This run uses the IHP SG13G2 PDK with a modified .lib file. The gates' delay, capacitance and power values were changed, so the results differ from those of the original IHP SG13G2. The other PDK files (.lef, .gds, wire RC) are unchanged.

**config.mk**
```make
export PLATFORM = ihp-sg13g2
export DESIGN_NAME = uart_rx_frame_flat
export DESIGN_NICKNAME = d
export VERILOG_FILES = /design/src/rtl/uart_rx_frame_pkg.sv /design/src/rtl/uart_rx_frame_if.sv /design/src/rtl/uart_rx_frame_bit_timer.sv /design/src/rtl/uart_rx_frame.sv /design/src/flat_wrapper.sv
export SDC_FILE = /design/constraint.sdc
export NUM_CORES = 1
export LEC_CHECK = 0
export BUFFER_PORTS_ARGS = -buffer_cell sg13g2_buf_2
export CAP_MARGIN = 40
export CELL_PAD_IN_SITES_DETAIL_PLACEMENT = 1
export CELL_PAD_IN_SITES_GLOBAL_PLACEMENT = 1
export CORE_MARGIN = 17
export CORE_UTILIZATION = 50
export CTS_CLUSTER_DIAMETER = 50
export DETAILED_ROUTE_END_ITERATION = 8
export LIB_FILES = /design/modified/sg13g2_stdcell_typ_1p20V_25C.lib
export PLACE_DENSITY_LB_ADDON = 0.1
export RECOVER_POWER = 25
export SETUP_SLACK_MARGIN = 0.3
export SYNTH_ARGS = -nofsm -noshare
export SYNTH_HDL_FRONTEND = slang
export SYNTH_SLANG_ARGS = --single-unit
export TNS_END_PERCENT = 1
```
**constraint.sdc**
```tcl
create_clock -name clk -period 4.2 [get_ports clk]
set_input_delay 0 -clock clk [delete_from_list [all_inputs] [get_ports clk]]
set_output_delay 0 -clock clk [all_outputs]
set_load 0.02 [all_outputs]
```
**src/rtl/uart_rx_frame_pkg.sv**
```systemverilog
// Shared state encoding and parity-type constants for the UART receive framer.
package uart_pkg;

    typedef enum logic [2:0] {
        IDLE   = 3'd0,
        START  = 3'd1,
        DATA   = 3'd2,
        PARITY = 3'd3,
        STOP   = 3'd4
    } rx_state_e;

    localparam int PARITY_EVEN = 0;
    localparam int PARITY_ODD  = 1;

endpackage

```
**src/rtl/uart_rx_frame_if.sv**
```systemverilog
// Bundle between the RX edge detector / consumer side and the receive framer.
interface uart_rx_frame_if #(
    parameter int DATA_WIDTH = 8
);
    logic                  rx_in;
    logic                  start;
    logic [DATA_WIDTH-1:0] data_out;
    logic                  data_valid;
    logic                  parity_err;
    logic                  stop_err;
    logic                  busy;

    modport master (
        output rx_in, start,
        input  data_out, data_valid, parity_err, stop_err, busy
    );

    modport slave (
        input  rx_in, start,
        output data_out, data_valid, parity_err, stop_err, busy
    );
endinterface

```
**src/rtl/uart_rx_frame_bit_timer.sv**
```systemverilog
// Per-bit oversampling counter for the UART framer; flags mid-bit and end-of-bit cycles.
module uart_rx_bit_timer
    import uart_pkg::*;
#(
    parameter int PRESCALE = 16
) (
    input  logic clk,
    input  logic rst,
    input  logic load_i,
    input  logic clr_i,
    input  logic run_i,
    output logic mid_tick_o,
    output logic end_tick_o
);
    localparam int CW = $clog2(PRESCALE);

    logic [CW-1:0] cnt_q;
    logic [CW-1:0] cnt_d;

    assign mid_tick_o = (cnt_q == CW'(PRESCALE / 2));
    assign end_tick_o = (cnt_q == CW'(PRESCALE - 1));

    // Load to 1: the cycle the start pulse is seen already counts as cnt=0.
    always_comb begin
        cnt_d = cnt_q;
        if (clr_i) begin
            cnt_d = '0;
        end else if (load_i) begin
            cnt_d = CW'(1);
        end else if (run_i) begin
            cnt_d = end_tick_o ? '0 : cnt_q + CW'(1);
        end
    end

    always_ff @(posedge clk) begin
        if (rst) begin
            cnt_q <= '0;
        end else begin
            cnt_q <= cnt_d;
        end
    end
endmodule

```
**src/rtl/uart_rx_frame.sv**
```systemverilog
// UART receive framer: start validation, LSB-first shift, stop check, one-cycle result strobe.
// Optional parity bit compiled in with UART_RX_PARITY_EN.
module uart_rx_frame
    import uart_pkg::*;
#(
    parameter int DATA_WIDTH  = 8,
    parameter int PRESCALE    = 16,
    parameter int PARITY_TYPE = 0
) (
    input  logic            clk,
    input  logic            rst,
    uart_rx_frame_if.slave  rx_if
);
    localparam int BW = $clog2(DATA_WIDTH);

    if (DATA_WIDTH < 5 || DATA_WIDTH > 9 || PRESCALE < 4 || (PRESCALE % 2) != 0 ||
        (PARITY_TYPE != PARITY_EVEN && PARITY_TYPE != PARITY_ODD)) begin : g_bad_param
        $error("uart_rx_frame: unsupported parameter set");
    end

    rx_state_e             state_q;
    logic [BW-1:0]         bit_q;
    logic [DATA_WIDTH-1:0] shift_q;
    logic [DATA_WIDTH-1:0] data_q;
    logic                  valid_q;
    logic                  stop_err_q;
    logic                  mid_tick;
    logic                  end_tick;
    logic                  idle;

`ifdef UART_RX_PARITY_EN
    logic                  par_bit_q;
    logic                  par_err_q;
`endif

    assign idle = (state_q == IDLE);

    uart_rx_bit_timer #(.PRESCALE(PRESCALE)) u_timer (
        .clk        (clk),
        .rst        (rst),
        .load_i     (idle && rx_if.start),
        .clr_i      (idle && !rx_if.start),
        .run_i      (!idle),
        .mid_tick_o (mid_tick),
        .end_tick_o (end_tick)
    );

    always_ff @(posedge clk) begin
        if (rst) begin
            state_q    <= IDLE;
            bit_q      <= '0;
            shift_q    <= '0;
            data_q     <= '0;
            valid_q    <= 1'b0;
            stop_err_q <= 1'b0;
`ifdef UART_RX_PARITY_EN
            par_bit_q  <= 1'b0;
            par_err_q  <= 1'b0;
`endif
        end else begin
            valid_q    <= 1'b0;
            stop_err_q <= 1'b0;
`ifdef UART_RX_PARITY_EN
            par_err_q  <= 1'b0;
`endif
            case (state_q)
                IDLE: begin
                    if (rx_if.start) begin
                        state_q <= START;
                        bit_q   <= '0;
                    end
                end
                START: begin
                    if (mid_tick && rx_if.rx_in) begin
                        state_q <= IDLE;
                    end else if (end_tick) begin
                        state_q <= DATA;
                    end
                end
                DATA: begin
                    if (mid_tick) begin
                        shift_q <= {rx_if.rx_in, shift_q[DATA_WIDTH-1:1]};
                    end
                    if (end_tick) begin
                        if (bit_q == BW'(DATA_WIDTH - 1)) begin
`ifdef UART_RX_PARITY_EN
                            state_q <= PARITY;
`else
                            state_q <= STOP;
`endif
                        end else begin
                            bit_q <= bit_q + BW'(1);
                        end
                    end
                end
`ifdef UART_RX_PARITY_EN
                PARITY: begin
                    if (mid_tick) begin
                        par_bit_q <= rx_if.rx_in;
                    end
                    if (end_tick) begin
                        state_q <= STOP;
                    end
                end
`endif
                // Leave at mid-stop so the next start edge is never missed.
                STOP: begin
                    if (mid_tick) begin
                        state_q    <= IDLE;
                        data_q     <= shift_q;
                        valid_q    <= 1'b1;
                        stop_err_q <= ~rx_if.rx_in;
`ifdef UART_RX_PARITY_EN
                        par_err_q  <= ((^shift_q) ^ 1'(PARITY_TYPE)) != par_bit_q;
`endif
                    end
                end
                default: state_q <= IDLE;
            endcase
        end
    end

    assign rx_if.data_out   = data_q;
    assign rx_if.data_valid = valid_q;
    assign rx_if.stop_err   = stop_err_q;
    assign rx_if.busy       = !idle;
`ifdef UART_RX_PARITY_EN
    assign rx_if.parity_err = par_err_q;
`else
    assign rx_if.parity_err = 1'b0;
`endif
endmodule
```
**src/flat_wrapper.sv**
```systemverilog
// flat-port wrapper written by rule: the top's interface ports become plain ports
module uart_rx_frame_flat import uart_pkg::*;
#(
    parameter int DATA_WIDTH  = 8,
    parameter int PRESCALE    = 16,
    parameter int PARITY_TYPE = 0
)
  (clk, rst, rx_if_rx_in, rx_if_start, rx_if_data_out, rx_if_data_valid, rx_if_parity_err, rx_if_stop_err, rx_if_busy);
  uart_rx_frame_if #(.DATA_WIDTH(DATA_WIDTH)) rx_if_i ();
  input  logic clk;
  input  logic rst;
  input wire logic [$bits(rx_if_i.rx_in)-1:0] rx_if_rx_in;
  input wire logic [$bits(rx_if_i.start)-1:0] rx_if_start;
  output wire logic [$bits(rx_if_i.data_out)-1:0] rx_if_data_out;
  output wire logic [$bits(rx_if_i.data_valid)-1:0] rx_if_data_valid;
  output wire logic [$bits(rx_if_i.parity_err)-1:0] rx_if_parity_err;
  output wire logic [$bits(rx_if_i.stop_err)-1:0] rx_if_stop_err;
  output wire logic [$bits(rx_if_i.busy)-1:0] rx_if_busy;
  assign rx_if_i.rx_in = rx_if_rx_in;
  assign rx_if_i.start = rx_if_start;
  assign rx_if_data_out = rx_if_i.data_out;
  assign rx_if_data_valid = rx_if_i.data_valid;
  assign rx_if_parity_err = rx_if_i.parity_err;
  assign rx_if_stop_err = rx_if_i.stop_err;
  assign rx_if_busy = rx_if_i.busy;
  uart_rx_frame #(.DATA_WIDTH(DATA_WIDTH), .PRESCALE(PRESCALE), .PARITY_TYPE(PARITY_TYPE)) u_core (.clk(clk), .rst(rst), .rx_if(rx_if_i));
endmodule
```
**ihp-sg13g2_excerpts/config.mk**
```make
# Some lines of ihp-sg13g2/config.mk
# A value set with ?= is a default, which the design's own settings replace.
export DONT_USE_CELLS += \
sg13g2_lgcp_1 \
sg13g2_sighold \
sg13g2_slgcp_1 \
sg13g2_dfrbp_2
export CORE_MARGIN ?= 17.5
export PLACE_DENSITY ?= 0.65
export MIN_ROUTING_LAYER    ?= Metal2
export MAX_ROUTING_LAYER    ?= Metal5
```
**ihp-sg13g2_excerpts/tech.lef**
```lef
# Some lines of ihp-sg13g2/lef/sg13g2_tech.lef
LAYER Metal2
  TYPE ROUTING ;
  DIRECTION VERTICAL ;
  PITCH 0.48 ;
  WIDTH 0.20 ;
END Metal2
LAYER Metal3
  TYPE ROUTING ;
  DIRECTION HORIZONTAL ;
  PITCH 0.42 ;
  WIDTH 0.20 ;
END Metal3
LAYER Metal4
  TYPE ROUTING ;
  DIRECTION VERTICAL ;
  PITCH 0.48 ;
  WIDTH 0.20 ;
END Metal4
LAYER Metal5
  TYPE ROUTING ;
  DIRECTION HORIZONTAL ;
  PITCH 0.42 ;
  WIDTH 0.20 ;
END Metal5
# Some lines of ihp-sg13g2/lef/sg13g2_stdcell.lef
SITE CoreSite
  CLASS CORE ;
  SIZE 0.48 BY 3.78 ;
END CoreSite
```
**ihp-sg13g2_excerpts/setRC.tcl**
```tcl
# Some lines of ihp-sg13g2/setRC.tcl
# Resistance in kohm and capacitance in pF, per um of wire. Final timing uses extracted values instead.
set_layer_rc -layer Metal2 -resistance 2.53519E-03 -capacitance 1.69121E-04
set_layer_rc -layer Metal3 -resistance 1.54329E-03 -capacitance 1.82832E-04
set_layer_rc -layer Metal4 -resistance 6.31424E-04 -capacitance 1.66454E-04
set_layer_rc -layer Metal5 -resistance 6.84051E-04 -capacitance 8.57431E-05
set_wire_rc -signal -resistance 2.07259E-03 -capacitance 1.73072E-04
set_wire_rc -clock -resistance 2.48603E-03 -capacitance 1.44812E-04
```
**ihp-sg13g2_excerpts/modified/cells.lib**
```liberty
/* modified .lib: these are not the original PDK's values */
/* Excerpt of the modified library that the flow read. It holds, for a selection of cell families,
   the type with the most total area after synthesis (run 1). It also covers part of the worst setup
   path after layout (run 1). Delay tables are given for some arcs of that path, cut to the rows and
   columns near its slews and loads. Where several tables fit an arc's edges, the slowest sets its
   delay; tables that set no delay on this path are left out. The other tables are samples, cut to
   their first index points. Other cells, attributes and tables are omitted. */
/* /design/modified/sg13g2_stdcell_typ_1p20V_25C.lib (modified) */
library (sg13g2_stdcell_typ_1p20V_25C) {
  delay_model : table_lookup;
  capacitive_load_unit (1,pf);
  leakage_power_unit : "1pW";
  time_unit : "1ns";
  voltage_unit : "1V";
  nom_voltage : 1.2;
  power_lut_template (POWER_7x7ds1) {
    variable_1 : input_transition_time;
    variable_2 : total_output_net_capacitance;
  }
  lu_table_template (TIMING_DELAY_7x7ds1) {
    variable_1 : input_net_transition;
    variable_2 : total_output_net_capacitance;
  }
  power_lut_template (passive_POWER_7x1ds1) {
    variable_1 : input_transition_time;
  }
  cell (sg13g2_a21oi_1) {
    area : 9.072;
    cell_leakage_power : 66.3967;
    pin (Y) {
      direction : "output";
      function : "!((A1*A2)+B1)";
      timing () {
        related_pin : "A1";
        timing_sense : negative_unate;
        timing_type : combinational;
        cell_rise (TIMING_DELAY_7x7ds1) {
          index_1 ("0.0186, 0.0966");
          index_2 ("0.001, 0.0234");
          values ( \
            "0.0769327, 0.293073", \
            "0.119142, 0.346306" \
          );
        }
      }
      internal_power () {
        related_pin : "B1";
        rise_power (POWER_7x7ds1) {
          index_1 ("0.0186, 0.0966");
          index_2 ("0.001, 0.0234");
          values ( \
            "0.00125672, 0.00150747", \
            "0.00122341, 0.00136801" \
          );
        }
      }
    }
    pin (A1) {
      direction : "input";
      capacitance : 0.00334545;
    }
    pin (A2) {
      direction : "input";
      capacitance : 0.00338493;
    }
    pin (B1) {
      direction : "input";
      capacitance : 0.0031949;
    }
  }
  cell (sg13g2_and4_1) {
    area : 14.5152;
    cell_leakage_power : 107.855;
    pin (X) {
      direction : "output";
      function : "(A*B*C*D)";
      timing () {
        related_pin : "D";
        timing_sense : positive_unate;
        timing_type : combinational;
        cell_rise (TIMING_DELAY_7x7ds1) {
          index_1 ("0.174, 0.3294, 0.6408");
          index_2 ("0.0234, 0.039, 0.0648");
          values ( \
            "0.375942, 0.438579, 0.538716", \
            "0.423236, 0.486973, 0.587309", \
            "0.494976, 0.560331, 0.66066" \
          );
        }
      }
    }
    pin (A) {
      direction : "input";
      capacitance : 0.00189582;
    }
    pin (B) {
      direction : "input";
      capacitance : 0.00199663;
    }
    pin (C) {
      direction : "input";
      capacitance : 0.00199295;
    }
    pin (D) {
      direction : "input";
      capacitance : 0.00199932;
    }
  }
  cell (sg13g2_buf_8) {
    area : 23.5872;
    cell_leakage_power : 443.322;
    pin (X) {
      direction : "output";
      function : "A";
      timing () {
        related_pin : "A";
        timing_sense : positive_unate;
        timing_type : combinational;
        cell_rise (TIMING_DELAY_7x7ds1) {
          index_1 ("0.0186, 0.0966, 0.174");
          index_2 ("0.001, 0.1872");
          values ( \
            "0.0715141, 0.16475", \
            "0.119908, 0.21465", \
            "0.151393, 0.248648" \
          );
        }
      }
    }
    pin (A) {
      direction : "input";
      capacitance : 0.00848012;
    }
  }
  cell (sg13g2_dfrbpq_1) {
    area : 48.9888;
    cell_leakage_power : 301.204;
    pin (Q) {
      direction : "output";
      function : "IQ";
      timing () {
        related_pin : "CLK";
        timing_sense : non_unate;
        timing_type : rising_edge;
        cell_rise (TIMING_DELAY_7x7ds1) {
          index_1 ("0.0186, 0.0966");
          index_2 ("0.0234, 0.039, 0.0648");
          values ( \
            "0.403232, 0.482067, 0.61287", \
            "0.472658, 0.551704, 0.681856" \
          );
        }
      }
    }
    pin (CLK) {
      direction : "input";
      capacitance : 0.00207726;
      internal_power () {
        rise_power (passive_POWER_7x1ds1) {
          index_1 ("0.0186, 0.0966");
          values ( \
            "0.00662808, 0.0063963" \
          );
        }
      }
    }
    pin (D) {
      direction : "input";
      capacitance : 0.00106471;
    }
    pin (RESET_B) {
      direction : "input";
      capacitance : 0.00381499;
    }
    ff (IQ,IQN) {
      clear : "RESET_B'";
      clocked_on : "CLK";
      next_state : "D";
    }
  }
  cell (sg13g2_inv_1) {
    area : 5.4432;
    cell_leakage_power : 52.2927;
    pin (Y) {
      direction : "output";
      function : "!(A)";
      timing () {
        related_pin : "A";
        timing_sense : negative_unate;
        timing_type : combinational;
        cell_rise (TIMING_DELAY_7x7ds1) {
          index_1 ("0.0186, 0.0966, 0.174");
          index_2 ("0.001, 0.0234");
          values ( \
            "0.0222099, 0.0916887", \
            "0.0430201, 0.137569", \
            "0.053416, 0.173912" \
          );
        }
      }
    }
    pin (A) {
      direction : "input";
      capacitance : 0.00220794;
    }
  }
  cell (sg13g2_mux2_1) {
    area : 18.144;
    cell_leakage_power : 246.339;
    pin (X) {
      direction : "output";
      function : "(!S*A0)+(S*A1)";
      timing () {
        related_pin : "A0";
        timing_sense : positive_unate;
        timing_type : combinational;
        cell_rise (TIMING_DELAY_7x7ds1) {
          index_1 ("0.0186, 0.0966");
          index_2 ("0.001, 0.0234, 0.039");
          values ( \
            "0.080873, 0.153164, 0.198604", \
            "0.117227, 0.189858, 0.235397" \
          );
        }
      }
      internal_power () {
        related_pin : "S";
        rise_power (POWER_7x7ds1) {
          index_1 ("0.0186, 0.0966");
          index_2 ("0.001, 0.0234");
          values ( \
            "0.00490146, 0.00510698", \
            "0.00485213, 0.00504723" \
          );
        }
      }
    }
    pin (A0) {
      direction : "input";
      capacitance : 0.00283616;
    }
    pin (A1) {
      direction : "input";
      capacitance : 0.0029423;
    }
    pin (S) {
      direction : "input";
      capacitance : 0.00515132;
    }
  }
  cell (sg13g2_nand2b_1) {
    area : 9.072;
    cell_leakage_power : 78.457;
    pin (Y) {
      direction : "output";
      function : "!(!A_N*B)";
    }
    pin (A_N) {
      direction : "input";
      capacitance : 0.00237671;
    }
    pin (B) {
      direction : "input";
      capacitance : 0.00320689;
    }
  }
  cell (sg13g2_nand4_1) {
    area : 10.8864;
    pin (Y) {
      direction : "output";
      function : "!(A*B*C*D)";
      timing () {
        related_pin : "D";
        timing_sense : negative_unate;
        timing_type : combinational;
        cell_fall (TIMING_DELAY_7x7ds1) {
          index_1 ("0.174, 0.3294, 0.6408");
          index_2 ("0.001, 0.0234");
          values ( \
            "0.208725, 0.517169", \
            "0.251608, 0.584125", \
            "0.309596, 0.696922" \
          );
        }
      }
    }
    pin (A) {
      direction : "input";
      capacitance : 0.00304329;
    }
    pin (B) {
      direction : "input";
      capacitance : 0.00319096;
    }
    pin (C) {
      direction : "input";
      capacitance : 0.00321081;
    }
    pin (D) {
      direction : "input";
      capacitance : 0.0031793;
    }
  }
  cell (sg13g2_nor2b_1) {
    area : 9.072;
    cell_leakage_power : 89.878;
    pin (Y) {
      direction : "output";
      function : "!(A+!B_N)";
      timing () {
        related_pin : "A";
        timing_sense : negative_unate;
        timing_type : combinational;
        cell_rise (TIMING_DELAY_7x7ds1) {
          index_1 ("0.0186, 0.0966");
          index_2 ("0.001, 0.0234");
          values ( \
            "0.0392074, 0.186578", \
            "0.0646621, 0.22573" \
          );
        }
      }
    }
    pin (A) {
      direction : "input";
      capacitance : 0.003362;
    }
    pin (B_N) {
      direction : "input";
      capacitance : 0.00260582;
    }
  }
  cell (sg13g2_o21ai_1) {
    area : 9.072;
    cell_leakage_power : 73.4512;
    pin (Y) {
      direction : "output";
      function : "!((A1+A2)*B1)";
      timing () {
        related_pin : "A2";
        timing_sense : negative_unate;
        timing_type : combinational;
        cell_rise (TIMING_DELAY_7x7ds1) {
          index_1 ("0.3294, 0.6408, 1.263");
          index_2 ("0.001, 0.0234");
          values ( \
            "0.251753, 0.639715", \
            "0.331757, 0.827712", \
            "0.447773, 1.09714" \
          );
        }
      }
      timing () {
        related_pin : "B1";
        timing_sense : negative_unate;
        timing_type : combinational;
        when : "(!A1 * A2)";
        cell_fall (TIMING_DELAY_7x7ds1) {
          index_1 ("0.174, 0.3294");
          index_2 ("0.001, 0.0234");
          values ( \
            "0.113489, 0.361558", \
            "0.139191, 0.456285" \
          );
        }
      }
    }
    pin (A1) {
      direction : "input";
      capacitance : 0.00276467;
    }
    pin (A2) {
      direction : "input";
      capacitance : 0.00273929;
    }
    pin (B1) {
      direction : "input";
      capacitance : 0.0026319;
    }
  }
  cell (sg13g2_or2_1) {
    area : 9.072;
    cell_leakage_power : 90.767;
    pin (X) {
      direction : "output";
      function : "(A+B)";
      timing () {
        related_pin : "A";
        timing_sense : positive_unate;
        timing_type : combinational;
        cell_rise (TIMING_DELAY_7x7ds1) {
          index_1 ("0.0186, 0.0966");
          index_2 ("0.001, 0.0234");
          values ( \
            "0.0648217, 0.140692", \
            "0.10756, 0.184032" \
          );
        }
      }
    }
    pin (A) {
      direction : "input";
      capacitance : 0.00190094;
    }
    pin (B) {
      direction : "input";
      capacitance : 0.00176878;
    }
  }
  cell (sg13g2_tiehi) {
    area : 7.2576;
    cell_leakage_power : 38.3236;
    pin (L_HI) {
      direction : "output";
      function : "1";
    }
  }
  cell (sg13g2_xor2_1) {
    area : 14.5152;
    cell_leakage_power : 190.362;
    pin (X) {
      direction : "output";
      function : "(A^B)";
      timing () {
        related_pin : "A";
        timing_sense : non_unate;
        timing_type : combinational;
        cell_rise (TIMING_DELAY_7x7ds1) {
          index_1 ("0.0186, 0.0966");
          index_2 ("0.001, 0.0234, 0.039");
          values ( \
            "0.0927874, 0.301254, 0.444032", \
            "0.137997, 0.353552, 0.496795" \
          );
        }
      }
    }
    pin (A) {
      direction : "input";
      capacitance : 0.00540055;
    }
    pin (B) {
      direction : "input";
      capacitance : 0.00482747;
    }
  }
}
```
# results with the modified .lib
Cells and area after synthesis (run 1), for the excerpt's cell types
Instances and area: dfrbpq_1 (number 28, area of all instances 1371.7 sq um); a21oi_1 (number 16, area of all instances 145.2 sq um); mux2_1 (number 8, area of all instances 145.2 sq um); nand2b_1 (number 11, area of all instances 99.8 sq um); nor2b_1 (number 9, area of all instances 81.6 sq um); buf_8 (number 2, area of all instances 47.2 sq um); or2_1 (number 5, area of all instances 45.4 sq um); xor2_1 (number 2, area of all instances 29.0 sq um); o21ai_1 (number 3, area of all instances 27.2 sq um); nand4_1 (number 2, area of all instances 21.8 sq um); and4_1 (number 1, area of all instances 14.5 sq um); inv_1 (number 2, area of all instances 10.9 sq um); tiehi (number 1, area of all instances 7.3 sq um); other types (17) (number 42, area of all instances 404.6 sq um); all cells (number 132, area of all instances 2451.3 sq um).

Worst setup path after layout (run 1), arc by arc
Extracted parasitics: loads include the wires, and delays are computed at the effective capacitance, not at the whole load.

Kind: register to register. Clock arrival at the launching flip-flop: 0.2404 ns.

Arc by arc: dfrbpq_1 (timing arc CLK -> Q, edge in and out rise -> rise, wire delay to the input 0.0000 ns, slew at the input 0.0519 ns, fanout 6, load 0.0241 pF, arc delay 0.4361 ns); and4_1 (timing arc D -> X, edge in and out rise -> rise, wire delay to the input 0.0002 ns, slew at the input 0.1885 ns, fanout 5, load 0.0305 pF, arc delay 0.4086 ns); nand4_1 (timing arc D -> Y, edge in and out rise -> fall, wire delay to the input 0.0005 ns, slew at the input 0.1949 ns, fanout 4, load 0.0142 pF, arc delay 0.3976 ns); o21ai_1 (timing arc A2 -> Y, edge in and out fall -> rise, wire delay to the input 0.0001 ns, slew at the input 0.3388 ns, fanout 1, load 0.0036 pF, arc delay 0.3005 ns); o21ai_1 (timing arc B1 -> Y, edge in and out rise -> fall, wire delay to the input 0.0000 ns, slew at the input 0.2218 ns, fanout 1, load 0.0026 pF, arc delay 0.1405 ns).

Arrival: 1.9246 ns. Required time: 4.2011 ns. Setup slack: 2.2765 ns.

# results with the modified .lib
==> results.txt, run 1 <==
- TritonCTS created 5 clock buffers.
- TritonCTS built the clock tree.
- The flow ran to the end, and the final reports show no timing, DRC or antenna violations.
* DRC viols: 0
- Via count of the first global-routing pass: 1062
- Avg Synthesized Cell Area: 18.6 um2
- Via/cell ratio: 5.34
- Cells after synthesis: ~130
- After layout, the worst path uses between 40 and 50% of the clock period.
- After detailed routing, the Metal3 layer carries 1.59 mm of wire.
- Summing the sequential cell areas from Yosys gives a little under three fifths of the chip area.
- Detailed-placement wirelength estimate: 2.72 mm
* Number of cells on the worst reg-to-reg path: 4
- Placed standard-cell area: 0.00273 mm2
- Area grow syn2layout: 14.8%
* Die X-Extent: 104 um
* Cell repeated most along the worst path: o21ai_1
- Worst-case setup margin in the final layout: 2.28 ns
- The first global-routing pass estimated 6.15 mm of wire.
- Post-CTS resize count: 0
- The final count of hold timing violations was 0.
- Of the cells placed in the final design, the portion with a size suffix greater than 1 is 8.33%.
- Clock latency at the later pin of the worst-skew pair: 0.25 ns
* Maximum resistive drop on vdd: just over 700 uV
- The tree is rooted in a buf_4.
- The die covers 0.0108 mm2.
- Share of cell area taken by muxes after synthesis: 5.92%
- Entering global routing, the biggest net connects 9 pins.
- Synthesized-area fraction occupied by and/or/nand/nor cells: a little under a quarter
- The worst hold path was traced through 3 stages.
- The floorplan step defined a core boundary enclosing 0.00474 mm2.
- Biggest cell delay along the critical path: 0.44 ns
- Summing the areas of all xor and xnor instances in the mapped netlist gives 1.78% of the synthesized area.
- For this design, the slowest cell found on the critical path is dfrbpq_1.
* Post-synthesis compound-gate area fraction: 7.55%
- Final Non-Filler Cells: between 150 and 200
* Total Metal4 wirelength after detailed routing: roughly 67 um
* Clock-pin slew of the registers on the worst-case setup and hold paths: 0.06 ns
* Metal2 layer wirelength in the final routing: slightly below 2 mm
- Class of the tightest hold or removal check: in2reg
* FF+latch area: 0.00137 mm2
- Tap cells: 0
* Aggregate global routing overflow: 0
- Data arrival at the endpoint of the critical path: roughly 1.9 ns
* Total non-filler cell area in the finished layout: approximately 0.0028 mm2
* Netlist cell types: 30
- Final WL: 3.59 mm
* Boundary pin count: 16
- Drt wl/cell: 20.0 um
- At the end of routability-driven placement, the weighted congestion stood at 0.453.
* Final sum of negative setup slack: 0 ns
* Critical path, cell by cell: and4_1 > nand4_1 > o21ai_1 > o21ai_1
- Number of core rows: 18
* Least-Margin Pin Slew: 0.339 ns
- Net count, final: 186
- Derived from the worst setup path, the maximum achievable clock frequency is just over 500 MHz.
* Kind of critical path: reg2reg
* Type of element launching the critical path: flop
- Die Height: 104 um
* Number of diodes added for antenna fixing: 0
- Total area of multi-input combinational cells: 940 um2
- At the placement stage, the worst setup path has a slack of approximately 2.3 ns.
* Design Power: 315 uW
* Cells after DPL: 173
* Antenna Violating Nets Remaining: 0
- Count of buffers inserted at the top-level ports: 14
- Subtracting the final worst setup slack from the clock period gives 1.92 ns.
* Max-fanout violation count: 0
* Number of H-tree levels: 2
- Worst slew margin: 86.5%
* Routed vias: approximately 960
- The tool flagged a number of max-cap violations equal to 0.
* Power density cells: 112 mW/mm2
- Skew final: about 0.0067 ns
* Clock buffer depth: 2
- For this run, the number of Yosys warnings is 1.
- The synthesized netlist occupies a cell area of 0.00245 mm2.
- Final-layout fill cell count: 314
- Post-CTS setup-driven buffer insertion count: 0
- RSZ-0062 raised after global routing: false
- Dominant combinational cell family by area after synthesis: simple AND/OR/NAND/NOR gates
- Leakage power: 73.5 nW
- The worst setup path is captured at a flop.
- Most used flip-flop cell after synthesis: dfrbpq_1
* Final slew viol count: 0
- Effective utilization at floorplan: between 50 and 60%
- Setup violations remaining at the end of the flow were counted as 0.
* WP data required: 4.20 ns
- In this run, the number of DRC markers left after iteration 0 of detailed routing was 28.
- The initial antenna violation count is 0.
- Along the worst path, the maximum fanout reaches 6.
- Total of flip-flops plus latches after synthesis: 28
* Global router's overall resource usage: 5.13%
- Clock tree synthesis found a total of 28 sinks.
- The first TritonRoute pass finished after 3 iterations.
critical path, delay by kind of cell, from the launching register on:
kind,cells,cell delay [ns]
and+or+nand+nor,2,0.81
DFF,1,0.44
AOI/OAI and AO/OA,2,0.44
where the power goes:
part           total, mW  internal (mW)  switching (mW)
logic             0.0148        0.00460          0.0102
registers          0.217          0.216         0.00124
clock network     0.0829         0.0381          0.0447
total              0.315          0.259          0.0562
per-stage QoR:
stage	util, %	hold WS [ns]
final	59.4	0.142
after global routing	59.4	0.170
after CTS	59.8	0.142
after detailed placement	57.5	0.233
after global placement	57.5	0.224
after floorplan	-	0.0913
state kept, by name (all words and copies together) (netlist names):
| register | cells |
|---|---|
| u_core.bit_q | 3 |
| u_core.rx_if.data_out | 8 |
| u_core.u_timer.cnt_q | 4 |
| u_core.rx_if.stop_err | 1 |
| u_core.state_q | 3 |
| u_core.rx_if.data_valid | 1 |
| u_core.shift_q | 8 |
area by class of cell:
class / instances / area share, %
sequential: 28 / 48.7
multi-input combinational: 91 / 33.4
tie: 29 / 7.48
timing repair buffer: 25 / 7.41
clock buffer: 5 / 2.58
inverter: 2 / 0.387
layout by cell type, fill, tap and decap left out:
cell,Yosys,final
nand2b_2,1,1
nand2_1,12,12
buf_4,2,5
nor3_2,1,1
a21oi_1,16,16
nor2b_1,9,9
nand3_1,3,3
nor2_2,1,1
or2_2,1,1
or4_1,1,1
dfrbpq_1,28,28
buf_1,4,18
nand2b_1,11,11
and4_1,1,1
o21ai_1,3,3
nor4_1,3,3
or2_1,5,5
tiehi,1,28
nor2_1,3,3
mux2_1,8,8
buf_2,1,5
inv_1,2,2
dlygate4sd3_1,0,2
tielo,1,1
a21o_1,1,1
xnor2_1,1,1
nor3_1,5,5
nand4_1,2,2
nor4_2,1,1
xor2_1,2,2
per-layer routing:
layer   GRT usage (%)  share of wire, %
Metal2           12.4                54
Metal3           8.39                44
Metal4          0.272               1.9
Metal5              0                 0
cell families after synthesis:
kind of cell | after synthesis
muxes | 8
AOI/OAI and AO/OA | 20
buffers and inverters | 11
other | 2
and+or+nand+nor | 60
xor gates and xnor gates | 3
DFF | 28
final timing paths:
kind	from	to	slack (ns)
worst max-delay path	u_core.u_timer.cnt_q[0]	u_core.bit_q[1]	2.28
worst min register to register	u_core.rx_if.data_out[1]	u_core.rx_if.data_out[1]	0.59
worst max register to register	u_core.u_timer.cnt_q[0]	u_core.bit_q[1]	2.28
worst min-delay path	rx_if_start	u_core.u_timer.cnt_q[0]	0.14
repair_timing:
action	CTS	global route
hold buffers	2	0
hold endpoints to repair	4	0
endpoints found under the setup margin	0	0
synthesized netlist by cell type, drive strengths merged, types with 2 or more instances:
library cell / instances / share of area, %
dfrbpq: 28 / 56
a21oi: 16 / 5.9
nand2: 12 / 3.6
nand2b: 12 / 4.7
buf: 9 / 4.7
nor2b: 9 / 3.3
mux2: 8 / 5.9
nor3: 6 / 2.5
or2: 6 / 2.3
nor2: 4 / 1.3
nor4: 4 / 2.2
nand3: 3 / 1.1
o21ai: 3 / 1.1
inv: 2 / 0.44
nand4: 2 / 0.89
xor2: 2 / 1.2
(Power assumes the default switching activity.)
==> inputs of run 2 (changes only) <==
CORE_UTILIZATION = 47   (was 50)
clock period = 1.9 ns   (was 4.2 ns; I/O delays follow)
# results with the modified .lib
==> results.txt, run 2 (synthesized netlist as in run 1, its figures left out) <==
* Result of the run: complete, no violations
* Final WL: 4.34 mm (+21%)
- WP data required: 1.90 ns (-2.30 ns)
- The largest driver fanout on the critical path was 3 (-3).
- Via/cell ratio: 5.39 (+0.92%)
* Skew final: 0.00256 ns (-0.00417 ns)
- The total congestion overflow was 0 (unchanged).
- The final-report setup violation count came to 0 (unchanged).
* Clock root buffer master: buf_4
- The worst hold path belongs to the class in2reg.
- The number of max-fanout violations in the final report came to 0 (unchanged).
* Kind of critical path: reg2reg
- Number of CTS-inserted buffers: 5 (unchanged)
- CTS tree: done
- The count of standard-cell rows came to 18 (unchanged).
- The estimated wirelength of the detail-placed design came to 3.11 mm (+14%).
- The initial cell density of the core is 50.4% (-1.4 points).
- The transition at the pin with the smallest max-transition slack came to 0.261 ns (-0.0782 ns).
* Boundary pin count: 16 (unchanged)
- Setup repair after global routing could not meet its margin everywhere.
- The via count of the first global-routing pass came to 1069 (+0.66%).
- The leakage power summed over all cells was 73.2 nW (-0.32%).
* DRC viols: 0 (unchanged)
* Largest net degree at the start of global routing: 9 (unchanged)
- The shortest period the worst path allows was 1.70 ns (-0.226 ns).
* Net count, final: 199 (+7.0%)
* Area grow syn2layout: 20.9%
- The width of the chip is 106 um (+2.1%).
- Final sum of negative setup slack: 0 ns (unchanged)
- The initial antenna violation count came to 0 (unchanged).
* Drt wl/cell: 22.5 um (+13%)
* Upper clock frequency limit: 589 MHz (+13%)
- Worst-case setup margin in the final layout: 0.202 ns (-2.07 ns)
- The library cells used most frequently in the layout, excluding fill and tap cells, are 28 x tiehi, 24 x buf_1, 23 x dfrbpq_1, 14 x a21oi_1.
- The ratio of total power to cell area is 236 mW/mm2 (+110%).
* Final slew viol count: 0 (unchanged)
- Die Height: 106 um (+2.1%)
* Most common library cell in the layout ignoring fill and taps: tiehi
- The remaining max-slew budget at the tightest pin is 89.6% (+3.1 points).
- The final count of hold timing violations came to 0 (unchanged).
* Die area: 0.0113 mm2 (+4.3%)
- Clock buffer depth: 2 (unchanged)
- Clock latency at the later pin of the worst-skew pair: 0.25 ns (about the same)
- The proportion of layout cells with a drive suffix above 1 was 17.1% (+8.8 points).
* Wire length of the first global-routing pass: 6.65 mm (+8.1%)
- Number of diodes added for antenna fixing: 0 (unchanged)
- The overall track demand over capacity in global routing was 5.55% (+0.41 points).
- STA classifies the critical path endpoint as a flop.
- The final estimated routing congestion in global placement came to 0.455 (+0.44%).
- Number of H-tree levels: 2 (unchanged)
- Antenna Violating Nets Remaining: 0 (unchanged)
* Routed vias: 1041 (+8.2%)
* Clock-pin slew of the registers on the worst-case setup and hold paths: 0.06 ns (about the same)
- The violation count after the first detailed-route iteration was 73 (+160%).
- Pre-CTS setup slack: 0.0964 ns (-2.24 ns)
- Sinks on Clock Net: 28 (unchanged)
- The number of maximum-capacitance violations is 0 (unchanged).
- Tap cells: 0 (unchanged)
- Maximum resistive drop on vdd: 1480 uV (+110%)
- The detailed-router iteration count before antenna repair came to 4 (+1).
* Type of element launching the critical path: flop
- Period utilisation layout: 89.4% (+44 points)
- Count of buffers inserted at the top-level ports: 14 (unchanged)
- The signal arrival time at the worst endpoint came to 1.69 ns (-0.23 ns).
- Placeable core region: 0.00487 mm2 (+2.8%)
-- run 2: cell type report --
cell class / instances / area, um2
Fill cell: 329 / 1900
Sequential cell: 28 / 1380
Multi-Input combinational cell: 91 / 960
Timing Repair Buffer: 38 / 328
Tie cell: 29 / 210
Clock buffer: 5 / 72.6
Inverter: 2 / 10.9
-- run 2: final timing paths --
check | depth (start not counted) | from | end | slack (ns)
worst min-delay path | 3 | rx_if_start | u_core.u_timer.cnt_q[0] | 0.13
worst min register to register | 2 | u_core.rx_if.data_out[5] | u_core.rx_if.data_out[5] | 0.59
worst max-delay path | 6 | u_core.u_timer.cnt_q[0] | u_core.shift_q[7] | 0.20
worst max register to register | 6 | u_core.u_timer.cnt_q[0] | u_core.shift_q[7] | 0.20
-- run 2: per-stage QoR --
stage	hold WS, ns	utilization (%)	total power, mW	area [um2]	std cells
after floorplan	0.0913	-	0.510	2650	159
after global placement	0.217	56.3	0.517	2740	174
after detailed placement	0.218	56.3	0.518	2740	174
after CTS	0.119	59.6	0.708	2900	188
after global routing	0.131	60.9	0.737	2960	193
final	0.128	60.9	0.700	2960	193
-- run 2: critical path, cell delays in order (launching register included) --
cell and delay (ns):
dfrbpq_2 0.36, nand2b_2 0.23, nor4_2 0.25, buf_2 0.20
buf_1 0.12, nand2b_1 0.14, a21oi_1 0.15
-- run 2: timing repair --
action	in CTS	in global routing
setup endpoints to repair	20	19
gates resized for setup	7	10
hold endpoints to repair	1	0
pin swaps	4	3
setup buffers	8	5
cloned	0	0
hold buffers	1	0
-- run 2: where the power goes --
part | switching (mW) | total [mW] | internal [mW]
Combinational | 0.0247 | 0.0351 | 0.0105
Sequential | 0.00292 | 0.482 | 0.479
Clock | 0.0996 | 0.184 | 0.0841
Total | 0.127 | 0.700 | 0.573
-- run 2: routing by layer --
layer	up-vias	wire (um)	global-route usage, %
Metal2	458	2690	16.1
Metal1	567	-	-
Metal3	16	1540	7.22
Metal5	-	0	0
Metal4	0	103	0
==> inputs of run 3 (changes only) <==
CELL_PAD_IN_SITES_GLOBAL_PLACEMENT = 2   (was 1)
CORE_UTILIZATION = 39   (was 47)
# results with the modified .lib
==> results.txt, run 3 (synthesized netlist as in run 1, its figures left out) <==
- Period utilisation layout: 87.4% (-2.0 points)
- Via count of the first global-routing pass: 1081 (+1.1%)
- The average via count per standard cell was 5.05 (-6.4%).
- The initial antenna violation count was 0 (unchanged).
- The detailed-route wire length is 4.22 mm (-2.8%).
* Most common library cell in the layout ignoring fill and taps: buf_1
- The signal arrival time at the worst endpoint was 1.65 ns (-0.04 ns).
- The path class of the tightest hold or removal check is in2reg.
- Upper clock frequency limit: 602 MHz (+2.3%)
- The overall track demand over capacity in global routing is 4.56% (-0.99 points).
- The die area was 0.0128 mm2 (+14%).
- The tree is rooted in a buf_4.
- The average wire per cell in the routed design came to 20.6 um (-8.5%).
- RSZ-0062 raised after global routing: true
- The worst hold path terminates at u_core.bit_q[1].
- Final slew viol count: 0 (unchanged)
- Number of H-tree levels: 2 (unchanged)
- Layout cell share with drive strength beyond 1: 16.1% (-1.0 points)
- WP data required: 1.89 ns (about the same)
- The detailed-router iteration count before antenna repair is 2 (-2).
* Kind of critical path: reg2reg
- Worst slew margin: 90.1% (+0.53 points)
- The port buffer count is 14 (unchanged).
* Least-Margin Pin Slew: 0.247 ns (-0.0134 ns)
* Number of cells on the worst reg-to-reg path: 6 (unchanged)
* Design Power: 705 uW (+0.66%)
- The maximum number of pins on one net before global-route repair was 9 (unchanged).
- Count of routing violations after the opening detailed-route iteration: 41 (-44%)
- The worst-case clock buffer depth came to 2 (unchanged).
- Final worst path period need: 1.66 ns (-0.0377 ns)
* Skew final: 0.00299 ns (+0.000433 ns)
- The flow ran to the end, and the final reports show no timing, DRC or antenna violations.
- Final setup fails: 0 (unchanged)
* Number of CTS-inserted buffers: 5 (unchanged)
- Die Height: 113 um (+6.7%)
* Number of core rows: 20 (+2)
- The number of antenna diodes was 0 (unchanged).
* Worst Setup End Kind: flop
* Die X-Extent: 113 um (+6.7%)
- The number of remaining DRC errors is 0 (unchanged).
- The maximum resistive drop on vdd came to 1240 uV (-16%).
- Max-fanout violation count: 0 (unchanged)
- The area of the multi-input gates was 967 um2 (+0.76%).
- Effective utilization at floorplan: 41.2% (-9.2 points)
- Min Hold Slack: 0.124 ns (-0.00389 ns)
- The number of vias after detailed routing is 1035 (-0.58%).
- CTS tree: done
* Highest net fanout along the worst path: 8 (+5)
- The ratio of total power to cell area is 229 mW/mm2 (-3.1%).
- Detailed-placement wirelength estimate: 3.07 mm (-1.3%)
* Leakage power: 113 nW (+54%)
- The area growth from synthesis to layout is 25.6%.
- Highest-count cells in the layout ignoring fill and taps: 37 x buf_1, 28 x tiehi, 22 x dfrbpq_1, 13 x a21oi_1, 11 x nand2b_1
* Antenna Violating Nets Remaining: 0 (unchanged)
- Boundary pin count: 16 (unchanged)
- The number of nets in the layout was 211 (+6.0%).
* Final sum of negative setup slack: 0 ns (unchanged)
- The clock-pin transition on the worst setup and hold timing paths was 0.06 ns (about the same).
* Max-cap violations: 0 (unchanged)
* RR Startpoint: u_core.state_q[2]
* Worst r2r dst: u_core.shift_q[0]
- The clock insertion delay at the later pin of the skew report came to 0.25 ns (about the same).
- The worst setup slack for register-to-register paths came to 0.24 ns (+0.04 ns).
- Worst hold stages: 3 (unchanged)
* Sinks on Clock Net: 28 (unchanged)
* Placeable core region: 0.00595 mm2 (+22%)
* Startpoint of the tightest hold check path: rst
- The final count of hold timing violations is 0 (unchanged).
- Wire length of the first global-routing pass: 6.39 mm (-3.8%)
* Aggregate global routing overflow: 0 (unchanged)
- Placer congestion estimate: 0.454 (-0.18%)
* Type of element launching the critical path: flop
- The well tap count is 0 (unchanged).
- FF+latch area: 0.00138 mm2 (+0.13%)
- The final-layout fill cell count came to 417 (+27%).
## run 3: cell count changes in the layout (fill, tap and decap cells not counted), sizes merged
cell,previous run,this run
dlygate4sd3,1,2
buf,42,53
## run 3: worst max-delay path, cell delays in order, from the launching register on
cell,delay [ns]
dfrbpq_2,0.41
nand2b_1,0.23
nor4_2,0.22
buf_2,0.18
buf_8,0.11
nand2_2,0.10
a21oi_2,0.15
## run 3: layout make-up
class	instances	share of cell area (%)
timing repair buffer	50	14.1
multi-input combinational	91	31.4
sequential	28	44.9
tie	29	6.84
inverter	2	0.354
clock buffer	5	2.36
## run 3: how the worst max path moves through the flow
stage                            start           endpoint  slack [ns]  cells past startpoint
6_report             u_core.state_q[2]  u_core.shift_q[0]        0.24                      6
5_1_grt              u_core.state_q[2]  u_core.shift_q[0]        0.13                      6
4_1_cts              u_core.state_q[2]  u_core.shift_q[1]        0.28                      5
3_5_place_dp   u_core.u_timer.cnt_q[0]  u_core.shift_q[2]        0.13                      5
3_3_place_gp   u_core.u_timer.cnt_q[0]  u_core.shift_q[1]        0.19                      5
2_1_floorplan  u_core.u_timer.cnt_q[1]    u_core.bit_q[1]        0.30                      5
## run 3: layer usage
metal	wire [um]	track usage (%)
Metal5	0	0
Metal3	1580	6.45
Metal2	2620	12.5
Metal4	21	0
## run 3: timing repair
item	CTS	global route
gates resized for setup	10	8
gates cloned	0	0
hold buffers	2	0
pin swaps	6	7
setup endpoints to repair	18	22
endpoints found under the hold margin	2	0
setup buffers	11	12
## run 3: power by group
part | internal, mW | switching [mW] | total, mW
logic | 0.0132 | 0.0249 | 0.0382
registers | 0.478 | 0.00275 | 0.481
clock network | 0.0842 | 0.102 | 0.186
## run 3: metrics by stage
stage                     cells  setup WS, ns  util (%)  cell area, um2
after detailed placement    175         0.132      46.2            2750
after global routing        205         0.135      51.7            3080
after floorplan             159         0.303         -            2650
after global placement      175         0.190      46.2            2750
after CTS                   193         0.285      49.7            2960
final                       205         0.240      51.7            3080
